This design was run with modified .lib files in place of the original ASAP7 PDK's. Gate delays, capacitances and power were changed (see the excerpt below), so these are not the results of the original ASAP7. The PDK's .lef, .gds and wire RC files are unchanged.

### src/rtl/alu_muldiv_seq.sv
// Multi-cycle RV32M multiply/divide sequencer driving an external ALU (shift-add / restoring divide).
// Optional MULDIV_EARLY_OUT_EN: multiplies leave CALC once the remaining multiplier bits are all zero.
module alu_muldiv_seq #(
  parameter int XLEN      = 32,
  parameter bit ZERO_FAST = 1'b1
) (
  input  logic            clk_i,
  input  logic            resetn_i,
  input  logic            flush_i,
  input  logic            req_valid_i,
  output logic            req_ready_o,
  input  logic [2:0]      req_op_i,
  input  logic [XLEN-1:0] req_rs1_i,
  input  logic [XLEN-1:0] req_rs2_i,
  output logic            rsp_valid_o,
  input  logic            rsp_ready_i,
  output logic [XLEN-1:0] rsp_data_o,
  output logic            busy_o,
  output logic [3:0]      alu_func_o,
  output logic [XLEN-1:0] alu_op1_o,
  output logic [XLEN-1:0] alu_op2_o,
  input  logic [XLEN-1:0] alu_d_i,
  input  logic            alu_ltu_i
);
  localparam logic [3:0] ALU_ADD      = 4'b0000;
  localparam logic [3:0] ALU_SUB      = 4'b1000;
  localparam logic [3:0] ALU_COPY_RS1 = 4'b1111;

  typedef enum logic [1:0] {S_IDLE = 2'd0, S_CALC = 2'd1, S_FIXUP = 2'd2, S_DONE = 2'd3} state_e;

  state_e      state_r, state_nxt_s;
  logic [2:0]  op_r;
  logic        neg_r;
  logic [5:0]  cnt_r;
  logic [31:0] hi_r, lo_r, b_r, rsp_data_r;
  logic        sa_s, sb_s, neg_s, special_s, carry_s, sub_s, last_step_s;
  logic [31:0] abs1_s, abs2_s, special_data_s, rem_sh_s, fix_data_s;
  logic [63:0] prod_s;
`ifdef MULDIV_EARLY_OUT_EN
  logic [31:0] mrem_r;
`endif

  // Request decode: operand magnitudes, result sign and the ops that finish without iterating
  always_comb begin
    sa_s = 1'b0;
    sb_s = 1'b0;
    case (req_op_i)
      3'd1, 3'd4, 3'd6: begin sa_s = req_rs1_i[31]; sb_s = req_rs2_i[31]; end
      3'd2:             begin sa_s = req_rs1_i[31]; sb_s = 1'b0; end
      default:          begin sa_s = 1'b0; sb_s = 1'b0; end
    endcase
    abs1_s = sa_s ? (32'd0 - req_rs1_i) : req_rs1_i;
    abs2_s = sb_s ? (32'd0 - req_rs2_i) : req_rs2_i;
    // remainders follow the dividend sign, everything else the product/quotient sign
    neg_s = (req_op_i[2] && req_op_i[1]) ? sa_s : (sa_s ^ sb_s);
    special_s = 1'b0;
    special_data_s = 32'd0;
    if (req_op_i[2] && (req_rs2_i == 32'd0)) begin
      special_s = 1'b1;
      special_data_s = req_op_i[1] ? req_rs1_i : 32'hFFFF_FFFF;
    end else if (req_op_i[2] && !req_op_i[0] && (req_rs1_i == 32'h8000_0000) && (req_rs2_i == 32'hFFFF_FFFF)) begin
      special_s = 1'b1;
      special_data_s = req_op_i[1] ? 32'd0 : 32'h8000_0000;
    end else if (ZERO_FAST && !req_op_i[2] && ((req_rs1_i == 32'd0) || (req_rs2_i == 32'd0))) begin
      special_s = 1'b1;
      special_data_s = 32'd0;
    end else begin
      special_s = 1'b0;
      special_data_s = 32'd0;
    end
  end

  // Per-step helpers for the current CALC iteration
  always_comb begin
    rem_sh_s = {hi_r[30:0], lo_r[31]};
    carry_s  = lo_r[0] & (alu_d_i < hi_r);
    sub_s    = hi_r[31] | ~alu_ltu_i;
`ifdef MULDIV_EARLY_OUT_EN
    last_step_s = (cnt_r == 6'd31) || (!op_r[2] && ((mrem_r >> 1) == 32'd0));
`else
    last_step_s = (cnt_r == 6'd31);
`endif
  end

  // Result selection and sign fix-up
  always_comb begin
    prod_s = {hi_r, lo_r};
`ifdef MULDIV_EARLY_OUT_EN
    // skipped steps would only have shifted the product right
    if (!op_r[2]) begin
      prod_s = {hi_r, lo_r} >> (6'd32 - cnt_r);
    end else begin
      prod_s = {hi_r, lo_r};
    end
`endif
    case (op_r)
      3'd0:             fix_data_s = neg_r ? (32'd0 - prod_s[31:0]) : prod_s[31:0];
      3'd1, 3'd2, 3'd3: fix_data_s = neg_r ? (~prod_s[63:32] + {31'd0, (prod_s[31:0] == 32'd0)}) : prod_s[63:32];
      3'd4, 3'd5:       fix_data_s = neg_r ? (32'd0 - lo_r) : lo_r;
      default:          fix_data_s = neg_r ? (32'd0 - hi_r) : hi_r;
    endcase
  end

  // State register
  always_ff @(posedge clk_i or negedge resetn_i) begin
    if (!resetn_i) begin
      state_r <= S_IDLE;
    end else begin
      state_r <= state_nxt_s;
    end
  end

  // Next-state logic; flush overrides everything including a new request
  always_comb begin
    state_nxt_s = state_r;
    if (flush_i) begin
      state_nxt_s = S_IDLE;
    end else begin
      case (state_r)
        S_IDLE:  state_nxt_s = req_valid_i ? (special_s ? S_DONE : S_CALC) : S_IDLE;
        S_CALC:  state_nxt_s = last_step_s ? S_FIXUP : S_CALC;
        S_FIXUP: state_nxt_s = S_DONE;
        S_DONE:  state_nxt_s = rsp_ready_i ? S_IDLE : S_DONE;
        default: state_nxt_s = S_IDLE;
      endcase
    end
  end

  // Output decode; the ALU sees idle values outside CALC
  always_comb begin
    req_ready_o = (state_r == S_IDLE);
    busy_o      = (state_r != S_IDLE);
    rsp_valid_o = (state_r == S_DONE);
    rsp_data_o  = rsp_data_r;
    alu_func_o  = ALU_ADD;
    alu_op1_o   = 32'd0;
    alu_op2_o   = 32'd0;
    if (state_r == S_CALC) begin
      if (op_r[2]) begin
        alu_func_o = ALU_SUB;
        alu_op1_o  = rem_sh_s;
      end else begin
        alu_func_o = lo_r[0] ? ALU_ADD : ALU_COPY_RS1;
        alu_op1_o  = hi_r;
      end
      alu_op2_o = b_r;
    end else begin
      alu_func_o = ALU_ADD;
      alu_op1_o  = 32'd0;
      alu_op2_o  = 32'd0;
    end
  end

  // Datapath: operand latch, one shift-add / restoring-divide step per CALC cycle, result capture
  always_ff @(posedge clk_i or negedge resetn_i) begin
    if (!resetn_i) begin
      op_r       <= 3'd0;
      neg_r      <= 1'b0;
      cnt_r      <= 6'd0;
      hi_r       <= 32'd0;
      lo_r       <= 32'd0;
      b_r        <= 32'd0;
      rsp_data_r <= 32'd0;
    end else begin
      case (state_r)
        S_IDLE: begin
          if (req_valid_i && !flush_i) begin
            op_r       <= req_op_i;
            neg_r      <= neg_s;
            cnt_r      <= 6'd0;
            hi_r       <= 32'd0;
            lo_r       <= req_op_i[2] ? abs1_s : abs2_s;
            b_r        <= req_op_i[2] ? abs2_s : abs1_s;
            rsp_data_r <= special_data_s;
          end
        end
        S_CALC: begin
          cnt_r <= cnt_r + 6'd1;
          if (op_r[2]) begin
            hi_r <= sub_s ? alu_d_i : rem_sh_s;
            lo_r <= {lo_r[30:0], sub_s};
          end else begin
            hi_r <= {carry_s, alu_d_i[31:1]};
            lo_r <= {alu_d_i[0], lo_r[31:1]};
          end
        end
        S_FIXUP: rsp_data_r <= fix_data_s;
        default: rsp_data_r <= rsp_data_r;
      endcase
    end
  end

`ifdef MULDIV_EARLY_OUT_EN
  // Unconsumed multiplier bits, used only to detect the early exit
  always_ff @(posedge clk_i or negedge resetn_i) begin
    if (!resetn_i) begin
      mrem_r <= 32'd0;
    end else if (state_r == S_IDLE && req_valid_i && !flush_i) begin
      mrem_r <= abs2_s;
    end else if (state_r == S_CALC) begin
      mrem_r <= mrem_r >> 1;
    end else begin
      mrem_r <= mrem_r;
    end
  end
`endif

endmodule

### config.mk
export PLATFORM = asap7
export DESIGN_NAME = alu_muldiv_seq
export DESIGN_NICKNAME = d
export VERILOG_FILES = /design/src/rtl/alu_muldiv_seq.sv
export SDC_FILE = /design/constraint.sdc
export NUM_CORES = 1
export LEC_CHECK = 0
export ABC_AREA = 1
export BUFFER_PORTS_ARGS = -buffer_cell BUFx2_ASAP7_75t_R
export CORE_UTILIZATION = 32
export CORNER = TC
export DETAILED_ROUTE_END_ITERATION = 8
export GPL_TIMING_DRIVEN = 0
export HOLD_SLACK_MARGIN = 6.0
export PLACE_DENSITY_LB_ADDON = 0.15
export SYNTH_ARGS = -nofsm -noshare
export SYNTH_HDL_FRONTEND = slang
export SYNTH_SLANG_ARGS = --single-unit
export TC_NLDM_LIB_FILES = /design/modified/asap7sc7p5t_AO_RVT_TT_nldm_211120.lib /design/modified/asap7sc7p5t_INVBUF_RVT_TT_nldm_220122.lib /design/modified/asap7sc7p5t_OA_RVT_TT_nldm_211120.lib /design/modified/asap7sc7p5t_SIMPLE_RVT_TT_nldm_211120.lib /design/modified/asap7sc7p5t_SEQ_RVT_TT_nldm_220123.lib
export TNS_END_PERCENT = 10
### constraint.sdc
# times in ps, capacitances in fF
create_clock -name clk_i -period 360 [get_ports clk_i]
set_clock_uncertainty 15 [all_clocks]
set_input_delay 72 -clock clk_i [delete_from_list [all_inputs] [get_ports clk_i]]
set_output_delay 72 -clock clk_i [all_outputs]
set_load 2 [all_outputs]
### asap7_excerpts/config.mk
# From asap7/config.mk (excerpt)
# The design's config.mk overrides what is set with ?=.
export DONT_USE_CELLS          = *x1p*_ASAP7* *xp*_ASAP7*
export DONT_USE_CELLS          += SDF* ICG*
export MIN_ROUTING_LAYER       ?= M2
export MIN_CLK_ROUTING_LAYER   ?= M4
export MAX_ROUTING_LAYER       ?= M7
### asap7_excerpts/tech.lef
# From asap7/lef/asap7_tech_1x_201209.lef (excerpt)
LAYER M1
  TYPE ROUTING ;
  DIRECTION VERTICAL ;
  PITCH 0.036 ;
  WIDTH 0.018 ;
END M1
LAYER M2
  TYPE ROUTING ;
  DIRECTION HORIZONTAL ;
  WIDTH 0.018 ;
  PITCH 0.045 0.036 ;
END M2
LAYER M3
  TYPE ROUTING ;
  DIRECTION VERTICAL ;
  PITCH 0.036 ;
  WIDTH 0.018 ;
END M3
LAYER M4
  TYPE ROUTING ;
  DIRECTION HORIZONTAL ;
  PITCH 0.048 ;
  WIDTH 0.024 ;
END M4
LAYER M5
  TYPE ROUTING ;
  DIRECTION VERTICAL ;
  PITCH 0.048 ;
  WIDTH 0.024 ;
END M5
LAYER M6
  TYPE ROUTING ;
  DIRECTION HORIZONTAL ;
  PITCH 0.064 ;
  WIDTH 0.032 ;
END M6
LAYER M7
  TYPE ROUTING ;
  DIRECTION VERTICAL ;
  PITCH 0.064 ;
  WIDTH 0.032 ;
  TYPE ROUTING ;
  DIRECTION VERTICAL ;
END M7
# From asap7/lef/asap7sc7p5t_28_R_1x_220121a.lef (excerpt)
SITE asap7sc7p5t
  CLASS CORE ;
  SIZE 0.054 BY 0.270 ;
END asap7sc7p5t
### asap7_excerpts/setRC.tcl
# From asap7/setRC.tcl (excerpt)
# kohm/um and fF/um, for estimates until the routed wires are extracted.
set_layer_rc -layer M2 -resistance 4.62311E-02 -capacitance 1.84542E-01
set_layer_rc -layer M3 -resistance 3.63251E-02 -capacitance 1.53955E-01
set_layer_rc -layer M4 -resistance 2.03083E-02 -capacitance 1.89434E-01
set_layer_rc -layer M5 -resistance 1.93005E-02 -capacitance 1.71593E-01
set_layer_rc -layer M6 -resistance 1.18619E-02 -capacitance 1.76146E-01
set_layer_rc -layer M7 -resistance 1.25311E-02 -capacitance 1.47030E-01
set_wire_rc -signal -resistance 3.23151E-02 -capacitance 1.73323E-01
set_wire_rc -clock -resistance 5.13971E-02 -capacitance 1.44549E-01
### asap7_excerpts/modified/cells.lib
/* Modified .lib (not the original ASAP7 values) */
/* An excerpt, not the whole library; the values are the modified ones that the flow read. It holds,
   for a selection of cell families, the type with the most total area after synthesis of the first
   run. It also covers part of the worst setup path after layout of the first run. Delay tables are
   given for some arcs of that path, cut to the rows and columns near its slews and loads. The other
   tables are samples, cut to their first index points. Units and nominal conditions, the same in
   each file, are given once. Everything else is left out. */
/* /design/modified/asap7sc7p5t_AO_RVT_TT_nldm_211120.lib (modified) */
library (asap7sc7p5t_AO_RVT_TT_nldm_211120) {
  delay_model : table_lookup;
  capacitive_load_unit (1,ff);
  leakage_power_unit : "1pW";
  time_unit : "1ps";
  voltage_unit : "1V";
  nom_voltage : 0.7;
  lu_table_template (delay_template_7x7_x1) {
    variable_1 : input_net_transition;
    variable_2 : total_output_net_capacitance;
  }
  power_lut_template (power_template_7x7_x1) {
    variable_1 : input_transition_time;
    variable_2 : total_output_net_capacitance;
  }
  cell (AO21x1_ASAP7_75t_R) {
    area : 0.08748;
    leakage_power () {
      value : 89.7864;
    }
    pin (Y) {
      direction : output;
      function : "(A1 * A2) + (B)";
      timing () {
        related_pin : "A1";
        timing_sense : positive_unate;
        timing_type : combinational;
        cell_rise (delay_template_7x7_x1) {
          index_1 ("40, 80");
          index_2 ("0.72, 1.44, 2.88");
          values ( \
            "13.9246, 15.9415, 19.6082", \
            "16.6021, 18.6793, 22.403" \
          );
        }
        cell_fall (delay_template_7x7_x1) {
          index_1 ("10, 20");
          index_2 ("1.44, 2.88, 5.76, 11.52");
          values ( \
            "14.5261, 17.6874, 23.4912, 34.7704", \
            "16.4743, 19.6375, 25.4515, 36.7229" \
          );
        }
      }
      timing () {
        related_pin : "A2";
        timing_sense : positive_unate;
        timing_type : combinational;
        cell_rise (delay_template_7x7_x1) {
          index_1 ("10, 20, 40, 80");
          index_2 ("5.76, 11.52");
          values ( \
            "23.4859, 37.143", \
            "25.2239, 38.8941", \
            "27.822, 41.5008", \
            "31.1944, 45.0195" \
          );
        }
      }
      internal_power () {
        related_pin : "B";
        when : "(!A1 * !A2)";
        rise_power (power_template_7x7_x1) {
          index_1 ("5, 10, 20");
          index_2 ("0.72, 1.44");
          values ( \
            "0.0990506, 0.103023", \
            "0.0949738, 0.0987223", \
            "0.0909793, 0.0941385" \
          );
        }
      }
    }
    pin (A1) {
      direction : input;
      capacitance : 0.800676;
    }
    pin (A2) {
      direction : input;
      capacitance : 0.820829;
    }
    pin (B) {
      direction : input;
      capacitance : 0.821861;
    }
  }
}
/* /design/modified/asap7sc7p5t_INVBUF_RVT_TT_nldm_220122.lib (modified) */
library (asap7sc7p5t_INVBUF_RVT_TT_nldm_211120) {
  lu_table_template (delay_template_7x7_x1) {
    variable_1 : input_net_transition;
    variable_2 : total_output_net_capacitance;
  }
  cell (BUFx2_ASAP7_75t_R) {
    area : 0.0729;
    leakage_power () {
      value : 128.24;
    }
    pin (Y) {
      direction : output;
      function : "A";
    }
    pin (A) {
      direction : input;
      capacitance : 0.694563;
    }
  }
  cell (BUFx3_ASAP7_75t_R) {
    area : 0.08748;
    pin (Y) {
      direction : output;
      function : "A";
      timing () {
        related_pin : "A";
        timing_sense : positive_unate;
        timing_type : combinational;
        cell_rise (delay_template_7x7_x1) {
          index_1 ("5, 10, 20");
          index_2 ("5.76, 11.52, 23.04");
          values ( \
            "14.2768, 19.3961, 29.3883", \
            "15.4192, 20.5443, 30.5293", \
            "17.5247, 22.5948, 32.5834" \
          );
        }
      }
    }
    pin (A) {
      direction : input;
      capacitance : 0.818467;
    }
  }
  cell (INVx1_ASAP7_75t_R) {
    area : 0.04374;
    leakage_power () {
      value : 55.2515;
    }
    pin (Y) {
      direction : output;
      function : "!A";
      timing () {
        related_pin : "A";
        timing_sense : negative_unate;
        timing_type : combinational;
        cell_rise (delay_template_7x7_x1) {
          index_1 ("5, 10");
          index_2 ("0.72, 1.44, 2.88");
          values ( \
            "4.90408, 6.98729, 11.0586", \
            "6.17655, 8.24729, 12.2922" \
          );
        }
      }
    }
    pin (A) {
      direction : input;
      capacitance : 0.644725;
    }
  }
}
/* /design/modified/asap7sc7p5t_OA_RVT_TT_nldm_211120.lib (modified) */
library (asap7sc7p5t_OA_RVT_TT_nldm_211120) {
  lu_table_template (delay_template_7x7_x1) {
    variable_1 : input_net_transition;
    variable_2 : total_output_net_capacitance;
  }
  cell (OA21x2_ASAP7_75t_R) {
    area : 0.10206;
    leakage_power () {
      value : 90.6892;
    }
    pin (Y) {
      direction : output;
      function : "(A1 * B) + (A2 * B)";
      timing () {
        related_pin : "A1";
        timing_sense : positive_unate;
        timing_type : combinational;
        cell_rise (delay_template_7x7_x1) {
          index_1 ("5, 10");
          index_2 ("1.44, 2.88");
          values ( \
            "23.9798, 28.1725", \
            "25.7088, 29.8987" \
          );
        }
      }
    }
    pin (A1) {
      direction : input;
      capacitance : 0.593512;
    }
    pin (A2) {
      direction : input;
      capacitance : 0.625833;
    }
    pin (B) {
      direction : input;
      capacitance : 0.61274;
    }
  }
}
/* /design/modified/asap7sc7p5t_SIMPLE_RVT_TT_nldm_211120.lib (modified) */
library (asap7sc7p5t_SIMPLE_RVT_TT_nldm_211120) {
  lu_table_template (delay_template_7x7_x1) {
    variable_1 : input_net_transition;
    variable_2 : total_output_net_capacitance;
  }
  power_lut_template (power_template_7x7_x1) {
    variable_1 : input_transition_time;
    variable_2 : total_output_net_capacitance;
  }
  cell (AND2x2_ASAP7_75t_R) {
    area : 0.08748;
    leakage_power () {
      value : 121.327;
    }
    pin (Y) {
      direction : output;
      function : "(A * B)";
    }
    pin (A) {
      direction : input;
      capacitance : 0.546158;
    }
    pin (B) {
      direction : input;
      capacitance : 0.594744;
    }
  }
  cell (AND2x4_ASAP7_75t_R) {
    area : 0.1458;
    pin (Y) {
      direction : output;
      function : "(A * B)";
      timing () {
        related_pin : "B";
        timing_sense : positive_unate;
        timing_type : combinational;
        cell_rise (delay_template_7x7_x1) {
          index_1 ("40, 80");
          index_2 ("2.88, 5.76");
          values ( \
            "25.4453, 28.7398", \
            "31.2975, 34.6245" \
          );
        }
      }
    }
    pin (A) {
      direction : input;
      capacitance : 1.15579;
    }
    pin (B) {
      direction : input;
      capacitance : 1.11465;
    }
  }
  cell (MAJx2_ASAP7_75t_R) {
    area : 0.13122;
    leakage_power () {
      value : 161.246;
    }
    pin (Y) {
      direction : output;
      function : "(A * B) + (A * C) + (B * C)";
      timing () {
        related_pin : "A";
        timing_sense : positive_unate;
        timing_type : combinational;
        cell_rise (delay_template_7x7_x1) {
          index_1 ("5, 10, 20");
          index_2 ("1.44, 2.88");
          values ( \
            "16.5729, 19.5138", \
            "17.7011, 20.6361", \
            "20.1749, 23.0984" \
          );
        }
      }
    }
    pin (A) {
      direction : input;
      capacitance : 0.669332;
    }
    pin (B) {
      direction : input;
      capacitance : 1.26304;
    }
    pin (C) {
      direction : input;
      capacitance : 1.07409;
    }
  }
  cell (NAND2x1_ASAP7_75t_R) {
    area : 0.08748;
    leakage_power () {
      value : 54.7413;
    }
    pin (Y) {
      direction : output;
      function : "(!A) + (!B)";
      timing () {
        related_pin : "A";
        timing_sense : negative_unate;
        timing_type : combinational;
        cell_rise (delay_template_7x7_x1) {
          index_1 ("5, 10, 20");
          index_2 ("0.72, 1.44");
          values ( \
            "11.9337, 15.3425", \
            "13.9064, 17.4271", \
            "18.1133, 21.5677" \
          );
        }
      }
    }
    pin (A) {
      direction : input;
      capacitance : 1.14861;
    }
    pin (B) {
      direction : input;
      capacitance : 1.14878;
    }
  }
  cell (NOR2x1_ASAP7_75t_R) {
    area : 0.08748;
    leakage_power () {
      value : 70.574;
    }
    pin (Y) {
      direction : output;
      function : "(!A * !B)";
      timing () {
        related_pin : "A";
        timing_sense : negative_unate;
        timing_type : combinational;
        cell_rise (delay_template_7x7_x1) {
          index_1 ("5, 10");
          index_2 ("0.72, 1.44, 2.88");
          values ( \
            "9.02126, 11.7484, 17.1208", \
            "10.4828, 13.2314, 18.6318" \
          );
        }
      }
      internal_power () {
        related_pin : "B";
        rise_power (power_template_7x7_x1) {
          index_1 ("5, 10");
          index_2 ("0.72, 1.44, 2.88");
          values ( \
            "0.232643, 0.237202, 0.240478", \
            "0.225267, 0.232283, 0.234229" \
          );
        }
      }
    }
    pin (A) {
      direction : input;
      capacitance : 1.11151;
    }
    pin (B) {
      direction : input;
      capacitance : 1.12907;
    }
  }
  cell (OR2x2_ASAP7_75t_R) {
    area : 0.08748;
    leakage_power () {
      value : 117.145;
    }
    pin (Y) {
      direction : output;
      function : "(A) + (B)";
      timing () {
        related_pin : "A";
        timing_sense : positive_unate;
        timing_type : combinational;
        cell_rise (delay_template_7x7_x1) {
          index_1 ("5, 10, 20");
          index_2 ("1.44, 2.88");
          values ( \
            "20.746, 24.5289", \
            "22.7241, 26.5249", \
            "26.4999, 30.2516" \
          );
        }
      }
    }
    pin (A) {
      direction : input;
      capacitance : 0.511784;
    }
    pin (B) {
      direction : input;
      capacitance : 0.525972;
    }
  }
  cell (TIEHIx1_ASAP7_75t_R) {
    area : 0.04374;
    leakage_power () {
      value : 0.543636;
    }
    pin (H) {
      direction : output;
      function : "1";
    }
  }
  cell (XOR2x2_ASAP7_75t_R) {
    area : 0.16038;
    leakage_power () {
      value : 129.219;
    }
    pin (Y) {
      direction : output;
      function : "(A * !B) + (!A * B)";
      timing () {
        related_pin : "A";
        timing_sense : positive_unate;
        timing_type : combinational;
        when : "!B";
        cell_rise (delay_template_7x7_x1) {
          index_1 ("5, 10, 20");
          index_2 ("1.44, 2.88");
          values ( \
            "25.0851, 29.3394", \
            "26.3987, 30.6501", \
            "28.8345, 33.0661" \
          );
        }
      }
    }
    pin (A) {
      direction : input;
      capacitance : 1.16946;
    }
    pin (B) {
      direction : input;
      capacitance : 1.23448;
    }
  }
}
/* /design/modified/asap7sc7p5t_SEQ_RVT_TT_nldm_220123.lib (modified) */
library (asap7sc7p5t_SEQ_RVT_TT_nldm_220123) {
  lu_table_template (delay_template_7x7) {
    variable_1 : input_net_transition;
    variable_2 : total_output_net_capacitance;
  }
  power_lut_template (passive_power_template_7x1) {
    variable_1 : input_transition_time;
  }
  cell (DFFASRHQNx1_ASAP7_75t_R) {
    area : 0.37908;
    leakage_power () {
      value : 207.76;
    }
    pin (QN) {
      direction : output;
      function : "IQN";
      timing () {
        related_pin : "CLK";
        timing_sense : non_unate;
        timing_type : rising_edge;
        cell_rise (delay_template_7x7) {
          index_1 ("5, 10");
          index_2 ("2.88, 5.76, 11.52, 23.04");
          values ( \
            "50.7012, 61.7048, 80.6419, 116.525", \
            "52.0497, 63.054, 81.9913, 117.874" \
          );
        }
      }
    }
    pin (CLK) {
      direction : input;
      capacitance : 0.476786;
      internal_power () {
        when : "(!D * !RESETN * !SETN * !QN)";
        rise_power (passive_power_template_7x1) {
          index_1 ("5, 10");
          values ( \
            "0.325757, 0.322212" \
          );
        }
      }
    }
    pin (D) {
      direction : input;
      capacitance : 0.578529;
    }
    pin (RESETN) {
      direction : input;
      capacitance : 0.761984;
    }
    pin (SETN) {
      direction : input;
      capacitance : 1.11183;
    }
    ff (IQN,IQNN) {
      clear : "!SETN";
      clocked_on : "CLK";
      next_state : "!D";
      preset : "!RESETN";
    }
  }
}
(results with the modified .lib)
; Cells and area after synthesis of the first run, for the excerpt's cell types
[synth_cell_usage]
columns = cell_type, count, area_um2
row1 = DFFASRHQNx1, 140, 53.071
row2 = AO21x1, 346, 30.268
row3 = NOR2x1, 159, 13.909
row4 = INVx1, 228, 9.973
row5 = NAND2x1, 111, 9.710
row6 = AND2x2, 103, 9.010
row7 = XOR2x2, 54, 8.661
row8 = BUFx2, 116, 8.456
row9 = OA21x2, 61, 6.226
row10 = OR2x2, 20, 1.750
row11 = BUFx3, 14, 1.225
row12 = AND2x4, 5, 0.729
row13 = MAJx2, 5, 0.656
row14 = TIEHIx1, 1, 0.044
row15 = types not in the excerpt (29), 535, 65.012
row16 = total, 1898, 218.700

; Worst setup path after layout of the first run, arc by arc
; With extracted wires. A load is pins plus wire; the timer also models wire resistance, so a delay can differ from the table's value at that load.
[layout_launch]
path_kind = flip-flop to flip-flop
launch_clk_at_ps = 58.8
[layout_arcs]
columns = cell_type, pins, edges, wire_delay_in_ps, input_transition_ps, load_fF, arc_delay_ps, out_arrival_ps
row1 = DFFASRHQNx1, CLK -> QN, rise -> rise, 0.0, 8.9, 9.47, 74.0, 132.8
row2 = AND2x4, B -> Y, rise -> rise, 2.2, 77.6, 2.41, 30.4, 165.3
row3 = AND3x1, A -> Y, rise -> rise, 0.1, 11.2, 1.67, 25.5, 190.9
row4 = AND4x2, A -> Y, rise -> rise, 0.1, 19.8, 3.46, 38.1, 229.2
row5 = AO21x1, A2 -> Y, rise -> rise, 0.5, 23.9, 7.45, 29.0, 258.7
row6 = AO21x1, A1 -> Y, rise -> rise, 1.5, 43.9, 2.20, 18.1, 278.2
row7 = BUFx3, A -> Y, rise -> rise, 0.2, 14.8, 16.62, 24.4, 302.8
row8 = BUFx5, A -> Y, rise -> rise, 3.1, 38.0, 17.74, 27.6, 333.4
row9 = AOI22x1, B1 -> Y, rise -> fall, 2.0, 27.2, 0.88, 8.5, 344.0
row10 = AO21x1, A1 -> Y, fall -> fall, 0.1, 10.9, 4.16, 19.6, 363.6
row11 = AOI22x1, B2 -> Y, fall -> rise, 1.8, 21.8, 0.72, 9.7, 375.2
[layout_path_end]
arrival_ps = 375.2
required_time_ps = 382.3
setup_slack_ps = 7.1

(results with the modified .lib)
==> metrics.yaml, run 1 <==
cells_and_area:
  final_cell_area_um2: 256.0
  nNetsFinal: 2377
  fill_cells: 3725
  mostFrequentLayoutCell: "AO21x1"
  final_layout_size_suffix_gt1_share_pct: 30.77
  regArea_um2: 53.07
  syn_to_final_growth_pct: 17.04
  fin_cells: 2526
  layout_common_cells: "AO21x1, BUFx2, INVx1, NOR2x1"
  fin_util_pct: 37.86
  multi_input_area_um2: 144.9
  n_antenna_cell: 0
pwr:
  leakagePower_nw: 147.6
  p_total_mw: 3.209
  clkPwrFrac_pct: 26.8
  powerDensity_nw_per_um2: 12540
  vdd_ir_drop_max_v: 0.006081
  seq_power_share_pct: 22.6
  switching_power_mw: 1.270
  switching_share_pct: 39.56
  comb_power_share_pct: 50.6
  cell_internal_pwr_mw: 1.940
clocking:
  clockBufferDepth: 2
  clock_sinks: 140
  clk_pin_slew_ps: 9
  cts_root_buffer: "BUFx8"
  numCtsBuffers: 17
  clk_latency_ps: 71
  cts_max_level: 4
  cts_tree: "done"
timing:
  tightest_slew_ps: 136.7
  fmax_mhz: 2834
  fin_hold_ws_ps: 10.33
  finalCritPeriodShare_pct: 98.02
  slew_headroom_pct: 57.27
  report.final.slew_viol_count: 0
  setup-tns-final_ps: 0
  finalHoldViolCount: 0
  fin_crit_ps: 352.9
  setup_ws_ps: 7.111
  setup_viol: 0
  rsz0062_at_grt: "false"
yosys:
  yosys_warnings: 1
  synth_cell_types: 43
  ys_ff_latch: 140
  ys.flop_type: "DFFASRHQNx1"
  syn_inst: 1898
  ys_seq_area_share_pct: 24.27
  synth_async_sr_flop_share_pct: 100.0
  avgSynthCellArea_um2: 0.1152
  synth_area_um2: 218.7
drt:
  first_iter_violations: 480
  vias: 20565
  vias_per_cell: 8.141
  drtPass1Iterations: 6
  wl_m2_um: 3158
  wl_m3_um: 4091
  drc: 0
  drt_wl_total_um: 8255
  ant_nets: 0
  routed-wl-m4_um: 795
  wl_per_cell_um: 3.268
placed_design:
  gp_congestion: 0.6155
  port_buffers: 207
  detailed_place_hpwl_um: 6679
  post_dp_cell_area_um2: 248.1
  preCtsSetupSlack_ps: -13.79
  dp.cells: 2488
floorplanning:
  die_w_um: 28.14
  dieHeight_um: 28.14
  rows: 96
  start_util_pct: 32.35
  io_pins: 208
  core-area_um2: 676.0
  fp.dieArea_um2: 792.0
global_routing:
  grt_first_pass_wirelength_um: 11610
  grt_overflow_total: 0
  grt_pass1_vias: 18008
  grt_start_max_net_pins: 50
  track_usage_pct: 12.23
worst_hold_path:
  hold_class: "in2async"
worst_setup_path:
  reg2reg_from: "lo_r[18]"
  required_ps: 382
  worstPathArrival_ps: 375
  critPathKind: "reg2reg"
  setup.worst_path.start_class: "flop"
  endpoint_kind: "flop"
  crit_fanout: 10
  r2r_setup_slack_ps: 7
  startpoint: "lo_r[18]"
outcome:
  status: "finished clean"
job:
  drv_cap: 0
[final cells by class]
type / instances / share of cell area (%)
multi-input cells: 1390 / 56.60
well taps: 241 / 2.746
plain buffers: 136 / 4.209
repair buffers: 217 / 6.585
clock buffers: 19 / 2.290
inverters: 230 / 3.947
clock inverters: 13 / 0.4956
tie cells: 140 / 2.392
flip-flops and latches: 140 / 20.73
[path summary, 6_finish.rpt]
kind	end	cells past startpoint
hold / removal	hi_r[9]	3
setup reg to reg	rsp_data_o[6]	10
hold reg to reg	rsp_data_o[20]	1
min in group clk_i	hi_r[23]	3
setup / recovery	rsp_data_o[6]	10
max in group asynchronous	lo_r[22]	5
[critical path, stage by stage (launching register included)]
cell and delay (ps):
DFFASRHQNx1 74, AND2x4 30, AND3x1 26, AND4x2 38
AO21x1 29, AO21x1 18, BUFx3 24, BUFx5 28
AOI22x1 9, AO21x1 20, AOI22x1 10
[cell usage after synthesis, drive strengths merged (3+ instances only)]
| cell type | n | area (um2) |
|---|---|---|
| OAI21 | 33 | 3.849 |
| AO211 | 8 | 1.866 |
| OR2 | 20 | 1.750 |
| DFFASRHQN | 140 | 53.07 |
| INV | 230 | 10.09 |
| OA211 | 34 | 3.966 |
| AND3 | 102 | 9.040 |
| AO31 | 11 | 2.566 |
| AOI221 | 5 | 1.021 |
| AOI211 | 6 | 1.050 |
| AOI21 | 99 | 11.55 |
| AO21 | 347 | 30.37 |
| AO221 | 27 | 3.937 |
| AND2 | 108 | 9.739 |
| AO22 | 69 | 9.054 |
| NAND2 | 112 | 9.856 |
| AND5 | 3 | 0.3499 |
| OR3 | 11 | 0.9623 |
| XNOR2 | 10 | 1.604 |
| XOR2 | 54 | 8.661 |
| BUF | 137 | 10.61 |
| MAJ | 5 | 0.6561 |
| AOI22 | 29 | 4.228 |
| NOR2 | 159 | 13.91 |
| OA21 | 61 | 6.226 |
| AO32 | 23 | 2.683 |
| AND4 | 48 | 4.928 |
[metal layers]
metal  global-route usage [%]  share of wire [%]
M6                          0                  0
M7                          0                  0
M2                      28.21                 38
M5                      2.290                2.5
M4                      3.582                9.6
M3                      25.33                 50
[kinds of logic (layout without fill, tap and decap cells)]
logic type / after synthesis / count (layout) / share of synthesized area, %
AOI/OAI and AO/OA: 754 / 754 / 37.79
and+or+nand+nor: 567 / 567 / 23.46
buffers and inverters: 367 / 615 / 9.467
DFF: 140 / 140 / 24.27
xor gates and xnor gates: 64 / 64 / 4.693
adders and majority gates: 5 / 5 / 0.3000
other: 1 / 140 / 0.02000
[state kept, by name, indices dropped and copies added (netlist names)]
register and cells:
lo_r 32, b_r 32, op_r 3, neg_r 1, cnt_r 6, state_r 2
hi_r 32, rsp_data_o 32
[timing repair]
| action | in CTS | in global routing |
|---|---|---|
| hold buffers | 4 | 0 |
| setup buffers | 0 | 3 |
| endpoints found under the setup margin | 54 | 57 |
| gates resized for setup | 9 | 6 |
| endpoints found under the hold margin | 12 | 0 |
| pin swaps | 0 | 3 |
[power groups by stage]
stage,combinational [mW],clock (mW),sequential (mW)
2_1_floorplan,1.30,0,0.702
3_3_place_gp,1.58,0,0.730
3_5_place_dp,1.60,0,0.730
4_1_cts,1.60,0.865,0.724
5_1_grt,1.67,0.883,0.731
6_report,1.62,0.860,0.726
No activity file was read; power rests on OpenSTA's default activity.
==> inputs of run 2 (changes only) <==
ABC_CLOCK_PERIOD_IN_PS = 400   (was not set)
clock period = 400 ps   (was 360 ps; I/O delays follow)
(results with the modified .lib)
==> metrics.yaml, run 2 (same netlist as run 1, synthesis figures left out) <==
floorplanning:
  fp.dieArea_um2: 792.0
  core-area_um2: 676.0
  die_w_um: 28.14
  rows: 96
  dieHeight_um: 28.14
  start_util_pct: 32.35
  io_pins: 208
drt:
  drtPass1Iterations: 7
  vias_per_cell: 8.168
  first_iter_violations: 450
  wl_per_cell_um: 3.271
  vias: 20583
  ant_nets: 0
  drt_wl_total_um: 8242
  drc: 0
worst_setup_path:
  required_ps: 305
  crit_path_max_incr_delay_ps: 48
  critPathKind: "reg2out"
  setup.worst_path.start_class: "flop"
  crit_fanout: 19
  path_cells: "BUFx2 > NOR2x1 > INVx1 > BUFx2 > BUFx3 > NOR2x1 > BUFx2"
  reg2reg_from: "lo_r[2]"
  slowest_stage: "DFFASRHQNx1"
  startpoint: "state_r[0]"
  critical_path.most_common_cell: "BUFx2"
  worstPathArrival_ps: 283
  endpoint_kind: "output port"
cells_and_area:
  n_antenna_cell: 0
  final_cell_area_um2: 255.3
  nNetsFinal: 2371
  final_layout_size_suffix_gt1_share_pct: 30.54
  mostFrequentLayoutCell: "AO21x1"
  syn_to_final_growth_pct: 16.73
  layout_common_cells: "AO21x1, BUFx2, INVx1, NOR2x1"
global_routing:
  grt_pass1_vias: 17993
  grt_first_pass_wirelength_um: 11600
  grt_overflow_total: 0
  grt_start_max_net_pins: 50
  track_usage_pct: 12.22
clocking:
  clk_pin_slew_ps: 9
  clk_latency_ps: 72
  cts_setup_buffers: 0
  numCtsBuffers: 17
  cts_tree: "done"
  clock_sinks: 140
  cts_root_buffer: "BUFx8"
  clockBufferDepth: 2
  cts_max_level: 4
timing:
  tightest_slew_ps: 142.2
  fin_crit_ps: 378.0
  finalCritPeriodShare_pct: 94.51
  slew_headroom_pct: 55.55
  setup_viol: 0
  rsz0062_at_grt: "false"
  fin_hold_ws_ps: 6.975
  setup-tns-final_ps: 0
  finalHoldViolCount: 0
  report.final.slew_viol_count: 0
  fmax_mhz: 2645
placed_design:
  gp_congestion: 0.6155
  post_dp_cell_area_um2: 248.1
  detailed_place_hpwl_um: 6679
  port_buffers: 207
outcome:
  status: "finished clean"
worst_hold_path:
  hold_class: "in2async"
job:
  drv_cap: 0
pwr:
  powerDensity_nw_per_um2: 11280
  vdd_ir_drop_max_v: 0.005475
  leakagePower_nw: 146.6
==> run 2: power breakdown <==
part | switching (mW) | total [mW] | internal [mW]
logic | 0.786 | 1.45 | 0.666
registers | 0.121 | 0.653 | 0.532
clock network | 0.234 | 0.775 | 0.541
==> run 2: layout make-up <==
| class | count | area, um2 |
|---|---|---|
| clock inverters | 13 | 1.268 |
| clock buffers | 19 | 5.861 |
| repair buffers | 211 | 16.37 |
| fillers | 3722 | 420.8 |
| inverters | 230 | 10.09 |
| flip-flops and latches | 140 | 53.07 |
| plain buffers | 136 | 10.59 |
| tie cells | 140 | 6.124 |
| well taps | 241 | 7.028 |
| multi-input cells | 1390 | 144.9 |
==> run 2: path summary, 6_finish.rpt <==
path	endpoint	slack (ps)	depth (start not counted)
worst max-delay path	alu_op2_o[13]	22	7
worst min-delay path	hi_r[16]	7	2
worst max register to register	rsp_data_o[6]	33	11
worst min register to register	rsp_data_o[20]	30	1
max in group asynchronous	lo_r[25]	238	4
min in group clk_i	state_r[1]	12	2
==> run 2: per-stage QoR <==
step	utilization, %	power (mW)	std cells	setup WS [ps]
floorplan	-	1.803	2037	81.89
global placement	36.52	2.082	2485	17.61
detailed placement	36.70	2.093	2488	18.21
CTS	37.77	2.871	2521	0.1796
global route	37.76	2.949	2520	6.562
finish	37.76	2.880	2520	21.96
==> run 2: timing repair <==
item	in CTS	in global routing
gates resized for setup	0	3
endpoints found under the hold margin	5	0
hold buffers	1	0
endpoints found under the setup margin	0	22
==> run 2: per-layer routing <==
metal	vias to the layer above	wire [um]	global-route usage, %
M7	-	0	0
M4	219	819	3.606
M5	0	216	2.295
M6	0	0	0
M1	7183	-	-
M3	1482	4067	25.32
M2	11699	3138	28.11
==> run 2: worst max-delay path, delay by kind of cell (launching register included) <==
family,cells,cell delay (ps)
buf+inv,5,134
flops,1,48
simple gates,2,35
==> inputs of run 3 (changes only) <==
CTS_CLUSTER_SIZE = 16   (was not set)
PLACE_DENSITY_LB_ADDON = 0.08   (was 0.15)
(results with the modified .lib)
==> metrics.yaml, run 3 (same netlist as run 1, synthesis figures left out) <==
outcome:
  status: "finished clean"
floorplanning:
  die_w_um: 28.14
  dieHeight_um: 28.14
  start_util_pct: 32.35
  core-area_um2: 676.0
  fp.dieArea_um2: 792.0
  io_pins: 208
  rows: 96
worst_setup_path:
  r2r_setup_slack_ps: 40
  reg2reg_depth: 11
  path_depth: 7
  slowest_stage: "DFFASRHQNx1"
  r2r_end: "rsp_data_o[5]"
  endpoint_kind: "output port"
  setup.worst_path.start_class: "flop"
  required_ps: 305
  path_cells: "BUFx2 > NOR2x1 > INVx1 > BUFx2 > BUFx2 > NOR2x1 > BUFx2"
  critPathKind: "reg2out"
  crit_fanout: 19
  worstPathArrival_ps: 292
  worst-path-buf-inv: 5
  crit_path_max_incr_delay_ps: 48
  critical_path.most_common_cell: "BUFx2"
  path_delay_family: "buffers and inverters"
  reg2reg_from: "lo_r[2]"
job:
  drv_cap: 0
pwr:
  leakagePower_nw: 145.7
  powerDensity_nw_per_um2: 11290
  vdd_ir_drop_max_v: 0.005731
clocking:
  cts_tree: "done"
  clockBufferDepth: 2
  numCtsBuffers: 17
  cts_root_buffer: "BUFx8"
  cts_max_level: 4
  clk_latency_ps: 69
  clock_sinks: 140
  cts_setup_buffers: 0
  clk_pin_slew_ps: 9
placed_design:
  gp_congestion: 0.6116
  detailed_place_hpwl_um: 6892
  dp.cells: 2487
  port_buffers: 207
drt:
  vias: 20483
  wl_per_cell_um: 3.396
  wl_m2_um: 3496
  ant_nets: 0
  highest_layer: "M6"
  wl_m3_um: 4079
  drt_wl_total_um: 8555
  vias_per_cell: 8.131
  drtPass1Iterations: 4
  drc: 0
  routed-wl-m4_um: 766
  first_iter_violations: 516
global_routing:
  grt_first_pass_wirelength_um: 11800
  track_usage_pct: 12.59
  grt_start_max_net_pins: 53
  grt_pass1_vias: 17675
  grt_overflow_total: 0
cells_and_area:
  layout_common_cells: "AO21x1, BUFx2, INVx1, NOR2x1"
  nNetsFinal: 2370
  syn_to_final_growth_pct: 16.50
  mostFrequentLayoutCell: "AO21x1"
  final_layout_size_suffix_gt1_share_pct: 30.55
  fin_cells: 2519
  n_antenna_cell: 0
timing:
  finalHoldViolCount: 0
  finalCritPeriodShare_pct: 96.82
  slew_headroom_pct: 44.10
  tightest_slew_ps: 178.9
  fin_crit_ps: 387.3
  report.final.slew_viol_count: 0
  setup-tns-final_ps: 0
  rsz0062_at_grt: "false"
  setup_viol: 0
  fmax_mhz: 2582
worst_hold_path:
  hold_class: "in2async"
run 3: cell types whose count changed in the layout (fill, tap and decap cells not counted), sizes merged:
cell,change
INV,-5
BUF,+4
run 3: per-stage QoR:
step	worst slack, ps	instance area, um2	hold slack (ps)	utilization, %	power [mW]
floorplan	81.89	224.8	27.50	-	1.803
global placement	17.60	246.9	29.45	36.52	2.091
detailed placement	17.84	247.8	29.65	36.65	2.099
CTS	2.030	254.8	7.665	37.69	2.867
global route	0.1866	254.8	7.163	37.69	2.943
finish	12.71	254.8	8.542	37.69	2.876
run 3: timing repair:
action	CTS	global route
hold buffers	0	1
hold endpoints to repair	0	1
setup endpoints to repair	7	20
gates resized for setup	1	1
run 3: final cells by class:
cell class | count | area [um2]
repair buffers | 210 | 16.05
fillers | 3748 | 421.3
inverters | 230 | 10.09
clock buffers | 24 | 6.124
flip-flops and latches | 140 | 53.07
well taps | 241 | 7.028
clock inverters | 8 | 0.8456
plain buffers | 136 | 10.57
tie cells | 140 | 6.124
multi-input cells | 1390 | 144.9
run 3: power by group:
group	switching [mW]	internal, mW
logic	0.792	0.664
clock network	0.224	0.540
registers	0.123	0.532
run 3: metal layers:
| layer | vias to the layer above | track usage [%] |
|---|---|---|
| M1 | 7180 | - |
| M2 | 11685 | 30.72 |
| M3 | 1408 | 24.99 |
| M4 | 208 | 3.180 |
| M5 | 2 | 2.440 |
| M6 | 0 | 0 |
| M7 | - | 0 |
run 3: worst max-delay path by stage:
stage / slack [ps] / end / start
after floorplan: 82 / lo_r[8] / req_op_i[2]
after global placement: 18 / lo_r[8] / req_op_i[2]
after detailed placement: 18 / lo_r[8] / req_op_i[2]
after CTS: 2 / alu_op2_o[13] / state_r[0]
after global routing: 0.2 / alu_op2_o[13] / state_r[0]
final: 13 / alu_op2_o[13] / state_r[0]
